[src/rtl/link_pkg.sv]
`default_nettype none
// ============================================================================
// Module      : link_pkg
// Description : Shared link definitions: word/byte geometry, state encoding,
//               and the per-byte parity used by transmitter and receiver.
// Revision    : 1.0 - initial release
// ============================================================================
package link_pkg;

    localparam int LINK_WORD_W    = 32;
    localparam int LINK_BYTE_W    = 8;
    localparam int BYTES_PER_WORD = 4;

    typedef enum logic [1:0] {
        IDLE     = 2'd0,
        SEND     = 2'd1,
        WAIT_ACK = 2'd2,
        ERROR    = 2'd3
    } linkState_e;

    // Even parity: the XOR of all bits, so byte plus parity has even weight.
    function automatic logic linkParity(input logic [LINK_BYTE_W-1:0] b);
        return ^b;
    endfunction

endpackage
`default_nettype wire

[src/rtl/link_tx_serializer.sv]
`default_nettype none
// ============================================================================
// Module      : link_tx_serializer
// Description : Serializes 32-bit words MSB byte first onto an 8-bit link with
//               even parity, then waits for ACK/NACK with timeout and retries.
// Revision    : 1.0 - initial release
// ============================================================================
module link_tx_serializer
    import link_pkg::*;
#(
    parameter int MAX_RETRY   = 3,
    parameter int ACK_TIMEOUT = 16
) (
    input  logic                   Clk_r,
    input  logic                   Rst,
    input  logic [LINK_WORD_W-1:0] TxData,
    input  logic                   TxData_Valid,
    output logic                   Tx_Ready,
    output logic                   Tx_Error,
    input  logic                   Error_Ack,
    output logic [LINK_BYTE_W-1:0] Link_Data,
    output logic                   Link_Valid,
    output logic                   Link_Parity,
    input  logic                   Link_Ack,
    input  logic                   Link_Nack
);

    // A zero-retry build still needs a one-bit counter to hold the value 0.
    localparam int RTY_W = (MAX_RETRY > 0) ? $clog2(MAX_RETRY + 1) : 1;
    localparam int TMO_W = $clog2(ACK_TIMEOUT + 1);
    localparam int IDX_W = $clog2(BYTES_PER_WORD);

    localparam logic [1:0] c_stIdle  = IDLE;
    localparam logic [1:0] c_stSend  = SEND;
    localparam logic [1:0] c_stWait  = WAIT_ACK;
    localparam logic [1:0] c_stError = ERROR;

    localparam logic [RTY_W-1:0] c_maxRetry   = RTY_W'(MAX_RETRY);
    localparam logic [TMO_W-1:0] c_timeoutEnd = TMO_W'(ACK_TIMEOUT - 1);
    localparam logic [IDX_W-1:0] c_lastByte   = IDX_W'(BYTES_PER_WORD - 1);

    logic [1:0]             r_state;
    logic [IDX_W-1:0]       r_byteIdx;
    logic [RTY_W-1:0]       r_retry;
    logic [TMO_W-1:0]       r_timeout;
    logic [LINK_WORD_W-1:0] r_word;

    logic [1:0]             w_nextState;
    logic [IDX_W-1:0]       w_nextIdx;
    logic [RTY_W-1:0]       w_nextRetry;
    logic [TMO_W-1:0]       w_nextTimeout;
    logic [LINK_WORD_W-1:0] w_nextWord;
    logic                   w_attemptFailed;
    logic [LINK_WORD_W-1:0] w_shiftedWord;
    logic [LINK_BYTE_W-1:0] w_sendByte;
    logic                   w_nextSend;

    always_comb begin
        w_nextState     = r_state;
        w_nextIdx       = r_byteIdx;
        w_nextRetry     = r_retry;
        w_nextTimeout   = r_timeout;
        w_nextWord      = r_word;
        w_attemptFailed = 1'b0;

        case (r_state)
            c_stIdle: begin
                if (TxData_Valid && Tx_Ready) begin
                    w_nextWord  = TxData;
                    w_nextRetry = '0;
                    w_nextIdx   = '0;
                    w_nextState = c_stSend;
                end
            end
            c_stSend: begin
                if (r_byteIdx == c_lastByte) begin
                    w_nextTimeout = '0;
                    w_nextState   = c_stWait;
                end else begin
                    w_nextIdx = r_byteIdx + 1'b1;
                end
            end
            c_stWait: begin
                // Nack beats Ack; a clean Ack beats a coincident timeout.
                if (Link_Nack) begin
                    w_attemptFailed = 1'b1;
                end else if (Link_Ack) begin
                    w_nextState = c_stIdle;
                end else if (r_timeout == c_timeoutEnd) begin
                    w_attemptFailed = 1'b1;
                end else begin
                    w_nextTimeout = r_timeout + 1'b1;
                end

                if (w_attemptFailed) begin
                    if (r_retry < c_maxRetry) begin
                        w_nextRetry   = r_retry + 1'b1;
                        w_nextTimeout = '0;
                        w_nextIdx     = '0;
                        w_nextState   = c_stSend;
                    end else begin
                        w_nextState = c_stError;
                    end
                end
            end
            c_stError: begin
                if (Error_Ack) begin
                    w_nextWord  = '0;
                    w_nextState = c_stIdle;
                end
            end
            default: begin
                w_nextState = c_stIdle;
            end
        endcase
    end

    // Outputs are registered from next-state values so each byte appears in
    // the cycle right after the edge that selects it.
    assign w_nextSend    = (w_nextState == c_stSend);
    assign w_shiftedWord = w_nextWord << (int'(w_nextIdx) * LINK_BYTE_W);
    assign w_sendByte    = w_shiftedWord[LINK_WORD_W-1 -: LINK_BYTE_W];

    always_ff @(posedge Clk_r) begin
        if (Rst) begin
            r_state     <= c_stIdle;
            r_byteIdx   <= '0;
            r_retry     <= '0;
            r_timeout   <= '0;
            r_word      <= '0;
            Tx_Ready    <= 1'b0;
            Tx_Error    <= 1'b0;
            Link_Valid  <= 1'b0;
            Link_Data   <= '0;
            Link_Parity <= 1'b0;
        end else begin
            r_state     <= w_nextState;
            r_byteIdx   <= w_nextIdx;
            r_retry     <= w_nextRetry;
            r_timeout   <= w_nextTimeout;
            r_word      <= w_nextWord;
            Tx_Ready    <= (w_nextState == c_stIdle);
            Tx_Error    <= (w_nextState == c_stError);
            Link_Valid  <= w_nextSend;
            Link_Data   <= w_nextSend ? w_sendByte : '0;
            Link_Parity <= w_nextSend ? linkParity(w_sendByte) : 1'b0;
        end
    end

endmodule
`default_nettype wire

[config.mk]
export PLATFORM = ihp-sg13g2
export DESIGN_NAME = link_tx_serializer
export DESIGN_NICKNAME = d
export VERILOG_FILES = /design/src/rtl/link_pkg.sv /design/src/rtl/link_tx_serializer.sv
export SDC_FILE = /design/constraint.sdc
export NUM_CORES = 1
export LEC_CHECK = 0
export ABC_CLOCK_PERIOD_IN_PS = 1700
export BUFFER_PORTS_ARGS = -buffer_cell sg13g2_buf_2
export CORE_MARGIN = 20
export CORE_UTILIZATION = 56
export CTS_CLUSTER_DIAMETER = 80
export DETAILED_ROUTE_END_ITERATION = 8
export PLACE_DENSITY = 0.81
export SETUP_SLACK_MARGIN = 0.2
export SYNTH_ARGS = -nofsm -noshare
export SYNTH_HDL_FRONTEND = slang
export SYNTH_SLANG_ARGS = --single-unit
export TNS_END_PERCENT = 1
[constraint.sdc]
create_clock -name Clk_r -period 1.7 [get_ports Clk_r]
set_input_delay 0.085 -clock Clk_r [delete_from_list [all_inputs] [get_ports Clk_r]]
set_output_delay 0.085 -clock Clk_r [all_outputs]
set_load 0.02 [all_outputs]
---- Yosys cells after proc, flatten, opt, wreduce, memory -nomap -nowiden ----
Index checks and enable logic that the tools add are counted.
storage, ports and cells
  input bits .............................. 38
  word-level logic and storage cells ...... 67
  register bits ........................... 55
  output and inout port bits .............. 12
cells by class
  mux-type cells .......................... 31
  add/sub/neg operators ................... 3
  equality and inequality tests ........... 11
  reductions and logical operators ........ 9
  bitwise operators ....................... 1
  $lt $le $gt $ge ......................... 1
  shifts and indexed selects .............. 1
operator list
  operator             number
  $mux 32              2
  $pmux 32 s2          1
  $shl 32x5->32        1
  $mux 5               6
  $mux 2               14
  $pmux 5 s2           1
  $eq 2x2->1 const B   4
  $ne 2x2->1 const B   4
  $pmux 2 s4           1
  $reduce_xor 8->1     1
  $pmux 2 s3           1
  $add 5x1->5 const B  1
  $eq 5x4->1 const B   1
  $add 2x1->2 const B  2
  $eq 2x1->1 const B   2
  $logic_not 2->1      2
  $mux 1               4
  $pmux 2 s2           1
  $reduce_and 4->1     1
  $reduce_bool 2->1    2
  $lt 2x2->1 const B   1
  $reduce_and 2->1     1
  $reduce_or 2->1      1
  $logic_and 1x1->1    1
  $not 1->1            1

---- Depth between registers and ports, before layout ----
Gate-level depths: netlist of run 1.
  depth in word-level cells ............... 10
  gate-level depth with buffers ........... 12

---- Worst setup path after synthesis of run 1 ----
OpenSTA, ideal clock, no wires.
  path type ............................... register to register
  start ................................... register r_timeout[3]
  end ..................................... register Link_Parity
  library setup time ...................... 0.116 ns
  arrival time ............................ 1.445 ns
  stages on the path, launching flop included .. 11
  setup slack ............................. 0.139 ns
  clock period less this slack ............ 1.561 ns
  cells stage by stage .................... dfrbpq_1 -> nand3b_1 -> o21ai_1 -> nand2_1 -> a22oi_1 -> buf_8 -> mux4_1 -> xnor2_1 -> xnor2_1 -> xnor2_1 -> and2_1
between the ends
  longest elaborated chain between the ends .. 10
ends and longest elaborated chain
  item                                                                   line                       source
  from (decl)                                                            link_tx_serializer.sv:45   logic [TMO_W-1:0] r_timeout;
  from (signal assigned)                                                 link_tx_serializer.sv:140  r_timeout <= w_nextTimeout;
  $eq 5x4->1 *                                                           link_tx_serializer.sv:89   end else if (r_timeout == c_timeoutEnd) begin
  $mux 1 *                                                               link_tx_serializer.sv:89
  $mux 1 *                                                               link_tx_serializer.sv:87   end else if (Link_Ack) begin
  $mux 1 *                                                               link_tx_serializer.sv:85   if (Link_Nack) begin
  $mux 1 *                                                               link_tx_serializer.sv:66   case (r_state)
  parallel branches: the longest is 5 deep, another holds $shl 32x5->32  n/a
  to (signal assigned)                                                   link_tx_serializer.sv:146  Link_Parity <= w_nextSend ? linkParity(w_sendByte) : 1'b0;
  to (decl)                                                              link_tx_serializer.sv:23   output logic Link_Parity,
Mark *: on every way between the ends. The select of a mux whose other input is x is not followed.
A chain may end at the register's enable or synchronous reset.

---- Final worst setup path of run 1 ----
  start ................................... register r_timeout[4]
  end ..................................... register Link_Parity
Same word-level chain as after synthesis.

==> reports/metrics.cfg, run 1 <==
[floorplanning]
tap_cells=0
initial_core_util_pct=58.40
core_area_um2=8491
die-area_um2=17980
rows=24
die_h_um=134.1
io_pins=50
dieWidth_um=134.1

[global_routing]
antenna_found_initial=0
grtUsageTotal_pct=7.255
grt_util_metal3_pct=10.43
grt_util_metal2_pct=19.82
use_metal4_pct=0
grt_max_degree=9
grt_pass1_wl_mm=14.17
busiest_layer=Metal2
grt_pass1_vias=2257
overflow=0

[drt]
wire_per_inst_um=22.05
vias=2169
drc=0
first_pass_iters=4
drt_iter0_markers=131
via_per_inst=5.342
ant_nets=0
routed_wl_mm=8.951

[run]
maxCapViolCount=0

[timing]
maxSlewHeadroom_pct=90.35
fmax_mhz=582.6
setup_viol=1
finalCritPeriodShare_pct=101.0
drv_fanout=0
finalMaxSlewViolations=0
fin_ws_ps=-16.43
worst_slew_pin_slew_ps=242.0
hold_viol=0
fin_skew_ps=6.227
rsz0062_at_grt=yes
min_period_ps=1716

[pwr]
ir_drop_mv=4.460
cellLeakagePower_uw=0.1835
finalPower_uw=2606
power_density_nw_per_um2=431.3

[critical_path]
crit_path_frequent_cell=xnor2_1
worstPathRequired_ps=1820
cp_slowest_stage_delay_ps=270
worstSetupPathType=reg -> reg
cp_slowest_cell=mux4_1
cp.buffers_inverters=1
worst-path-max-fanout=3
critPathLaunchType=register
end_kind=register
path_delay_family=XOR/XNOR gates
cp_cell_sequence=nand3b_1 > o21ai_1 > nand2_1 > a22oi_1 > buf_2 > mux4_1 > xnor2_1 > xnor2_1 > xnor2_1 > and2_1
arrival_ps=1840

[finish]
drive_gt1_share_pct=18.47
area_growth_pct=21.84
nNetsFinal=445
final_cell_mix=57 x buf_2, 55 x tiehi, 52 x dfrbpq_1
mostFrequentLayoutCell=buf_2
fin_cells=406
diodes=0

[worst_hold_path]
hold_class=in -> reg

[yosys]
ys_types=26
yosysTopAreaCellShare_pct=54.34
synth_top_area_cell=dfrbpq_1
ys_seq_area_share_pct=54.34
yosys_warnings=1
ys_seq_elements=55
synth.avg_cell_area_um2=18.10
synth_cells=274
synthTopCellsByArea=dfrbpq_1 54%, nand2_1 6.3%, mux4_1 6.1%
synthesis.area_um2=4959
synthFlopType=dfrbpq_1

[placement]
dp.cells=391
dp_hpwl_mm=7.269
io_buffers=49
place.gp.congestion=0.5009

[cts]
cts-root-buf=buf_4
clkTransAtPathRegs_ps=50
cts_tree=done
cts_buffers=9
clk_latency_ps=240
cts.sink_count=55
ctsHoldBuffers=0
cts_max_level=3
clk_path_buf_depth=2

[run_status]
violations=negative setup slack
status=finished, violations left

==> power by group <==
part / switching (uW) / internal (uW) / total, uW
clock network: 261 / 197 / 458
registers: 10.8 / 1820 / 1830
logic: 164 / 154 / 318
total: 436 / 2170 / 2610
==> flip-flops by register name, summed over array words and instances, names as in the netlist <==
signal,cells
Link_Valid,1
r_word,32
r_retry,2
r_state,2
r_timeout,5
Tx_Ready,1
Tx_Error,1
Link_Parity,1
r_byteIdx,2
Link_Data,8
==> metal layers <==
metal / vias up / wire length, um
Metal5: - / 6
Metal4: 2 / 208
Metal2: 937 / 5072
Metal3: 50 / 3664
Metal1: 1180 / -
==> worst paths after layout <==
path	slack, ps	cells after the start	from	to
worst max-delay path	-20	10	r_timeout[4]	Link_Parity
worst min-delay path	20	2	Rst	r_word[28]
worst max register to register	-20	10	r_timeout[4]	Link_Parity
worst min register to register	300	2	r_word[24]	r_word[24]
==> through the flow <==
step	setup WS (ps)	hold WS, ps	cell area, um^2	util (%)	TNS [ps]
floorplan	144.2	208.6	5351	-	0
global placement	17.25	248.9	5857	68.97	0
detailed placement	-8.741	260.5	5857	68.97	-8.741
CTS	-32.95	10.38	6022	70.92	-32.95
global route	-175.9	2.111	6042	71.15	-175.9
finish	-16.43	19.19	6042	71.15	-16.43
==> cell usage after synthesis (2+ instances only) <==
| master | n |
|---|---|
| nor2b_1 | 18 |
| and2_1 | 28 |
| nand3b_1 | 3 |
| buf_8 | 3 |
| mux4_1 | 8 |
| a22oi_1 | 12 |
| xnor2_1 | 6 |
| nor2_1 | 16 |
| nand3_1 | 4 |
| nor3_1 | 7 |
| inv_1 | 7 |
| dfrbpq_1 | 55 |
| nand2b_1 | 3 |
| o21ai_1 | 6 |
| a21o_1 | 12 |
| buf_1 | 8 |
| buf_4 | 4 |
| a21oi_1 | 23 |
| buf_2 | 2 |
| nand2_1 | 43 |
==> cell families (layout without fill, tap and decap cells) <==
logic type	count (synthesis)	after routing	share of synthesized area (%)
AND/OR/NAND/NOR	123	123	20.60
flip-flops	55	55	54.34
AO/OA/AOI/OAI	54	54	11.30
buffers and inverters	25	103	5.050
multiplexers	9	9	6.514
XOR/XNOR	7	7	2.049
other	1	55	0.1464
==> area by class of cell <==
cell class                      count  area (um^2)
Timing Repair Buffer               85        751.2
Inverter                            8        45.36
Fill cell                         400         2449
Multi-Input combinational cell    193         2010
Clock inverter                      1        5.443
Sequential cell                    55         2700
Clock buffer                        9        130.6
Tie cell                           55        399.2
==> timing repair <==
| action | in CTS | in global routing |
|---|---|---|
| endpoints found under the setup margin | 7 | 10 |
| resized for setup | 3 | 2 |
| setup buffers | 3 | 2 |
| pin swaps | 6 | 7 |
Note: power is estimated with default switching activity, not from simulation.
==> run 2: changes to the inputs <==
Settings changed: BUFFER_PORTS_ARGS -buffer_cell sg13g2_buf_2 to -buffer_cell sg13g2_buf_4.
==> reports/metrics.cfg, run 2 (synthesized netlist as in run 1, its figures left out) <==
[run_status]
status=finished, final reports clean

[finish]
mostFrequentLayoutCell=buf_4
regMostFlops=r_word
area_growth_pct=27.08
fin_area_um2=6301  ; +4.3%
fin_cells=401  ; -1.2%
final_cell_mix=60 x buf_4, 55 x tiehi, 50 x dfrbpq_1
largest_reg_flops=32  ; unchanged
nNetsFinal=440  ; -1.1%
drive_gt1_share_pct=19.95  ; +1.5 points
diodes=0  ; unchanged
top_regs=r_word (32), Link_Data (8), r_timeout (5)

[drt]
ant_nets=0  ; unchanged
wire_per_inst_um=22.34  ; +1.3%
metal3_length_mm=3.808  ; +3.9%
routed_wl_mm=8.959  ; about the same
metal4WireLength_um=232  ; +12%
via_per_inst=5.471  ; +2.4%
first_pass_iters=4  ; unchanged
drc=0  ; unchanged
vias=2194  ; +1.2%
drt_iter0_markers=114  ; -13%
wl_metal2_mm=4.918  ; -3.0%

[pwr]
ir_drop_mv=3.895  ; -13%
p_int_uw=2197  ; +1.3%
power_density_nw_per_um2=418.4  ; -3.0%
p_comb_share_pct=13.0  ; +0.8 points
clkPwrFrac_pct=17.5  ; about the same
p_sw_share_pct=16.64  ; -0.10 points
p_seq_share_pct=69.4  ; -0.8 points
p_sw_uw=438.8  ; +0.56%
finalPower_uw=2636  ; +1.2%
cellLeakagePower_uw=0.1729  ; -5.8%

[timing]
fin_ws_ps=41.58  ; +58.00 ps
rsz0062_at_grt=yes
tns_ps=0  ; +16.43 ps
drv_fanout=0  ; unchanged
setup_viol=0  ; -1
worst_slew_pin_slew_ps=257.8  ; +15.82 ps
min_period_ps=1658  ; -58.00 ps
fmax_mhz=603.0  ; +3.5%
fin_skew_ps=7.085  ; +0.8577 ps
hold_viol=0  ; unchanged
maxSlewHeadroom_pct=89.72  ; -0.63 points
finalCritPeriodShare_pct=97.55  ; -3.4 points
finalMaxSlewViolations=0  ; unchanged

[global_routing]
grt_util_metal3_pct=10.55  ; +0.12 points
grt_max_degree=9  ; unchanged
grt_pass1_wl_mm=14.19  ; +0.16%
grt_util_metal2_pct=19.02  ; -0.80 points
overflow=0  ; unchanged
grtUsageTotal_pct=7.118  ; -0.14 points
busiest_layer=Metal2
use_metal4_pct=0  ; unchanged
grt_pass1_vias=2279  ; +0.97%
antenna_found_initial=0  ; unchanged

[floorplanning]
die_h_um=134.1  ; unchanged
dieWidth_um=134.1  ; unchanged
io_pins=50  ; unchanged
tap_cells=0  ; unchanged
initial_core_util_pct=58.40  ; unchanged
die-area_um2=17980  ; unchanged
core_area_um2=8491  ; unchanged
rows=24  ; unchanged

[cts]
cts_tree=done
clk_latency_ps=220  ; -20 ps
cts_max_level=3  ; unchanged
cts_buffers=9  ; unchanged
clk_path_buf_depth=2  ; unchanged
cts.sink_count=55  ; unchanged
cts-root-buf=buf_4
clkTransAtPathRegs_ps=50  ; about the same

[critical_path]
arrival_ps=1770  ; -70 ps
worst-path-max-fanout=5  ; +2
cp_slowest_stage_delay_ps=280  ; about the same
critPathLaunchType=register
cp_cell_sequence=nand3b_1 > o21ai_1 > nand2_1 > a22oi_1 > buf_2 > mux4_1 > xnor2_1 > xnor2_1 > xnor2_1 > and2_1
crit_path_frequent_cell=xnor2_1
cp_slowest_cell=mux4_1
worstPathRequired_ps=1810  ; about the same
end_kind=register
worstSetupPathType=reg -> reg

[worst_hold_path]
hold_class=in -> reg

[placement]
io_buffers=49  ; unchanged
dp.cells=389  ; -0.51%
dp_hpwl_mm=7.260  ; -0.13%
dp_slack_ps=58.92  ; +67.66 ps
place.gp.congestion=0.5026  ; +0.34%
postPlaceCellArea_um2=6096  ; +4.1%

[run]
maxCapViolCount=0  ; unchanged

## run 2: changes by cell type in the layout (fill, tap and decap cells not counted), sizes merged
| cell | delta |
|---|---|
| buf | -5 |
## run 2: final cells by class
class | instances | area [um^2]
tie cells | 55 | 399.2
inverters | 8 | 45.36
clock buffers | 9 | 130.6
flip-flops and latches | 55 | 2703
clock inverters | 1 | 5.443
repair buffers | 80 | 992.5
multi-input cells | 193 | 2025
fillers | 396 | 2190
## run 2: worst max-delay path: cells and delay by family (launching register included)
kind	cells	cell delay (ps)
xor+xnor	3	340
compound gates	2	250
simple gates	3	290
flops	1	200
mux	1	280
buf+inv	1	170
## run 2: power groups by stage
stage / Clock [uW] / Combinational, uW / Sequential (uW)
detailed placement: 0 / 330 / 1860
floorplan: 0 / 216 / 1860
finish: 462 / 343 / 1830
CTS: 480 / 334 / 1830
global placement: 0 / 324 / 1850
global route: 519 / 374 / 1830
## run 2: repair_timing
action | in CTS | in global routing
gates resized for setup | 2 | 14
gates cloned | 0 | 0
pin swaps | 1 | 2
hold buffers | 0 | 0
setup endpoints to repair | 8 | 9
setup buffers | 2 | 0
## run 2: final timing paths
path / start / cells after the start / end / slack [ps]
worst max-delay path: r_timeout[4] / 10 / Link_Parity / 40
worst min-delay path: Rst / 2 / r_byteIdx[0] / 20
worst max register to register: r_timeout[4] / 10 / Link_Parity / 40
worst min register to register: r_word[18] / 2 / r_word[18] / 300
## run 2: per-layer routing
metal / up-vias / part of all wire, %
Metal4: 0 / 2.6
Metal2: 974 / 55
Metal5: - / 0
Metal3: 48 / 43
Metal1: 1172 / -
## run 2: stage by stage
| step | utilization (%) | hold slack, ps |
|---|---|---|
| 6_report | 74.21 | 19.84 |
| 5_1_grt | 74.21 | 5.502 |
| 4_1_cts | 73.65 | 9.887 |
| 3_5_place_dp | 71.79 | 256.2 |
| 3_3_place_gp | 71.79 | 249.5 |
| 2_1_floorplan | - | 208.6 |
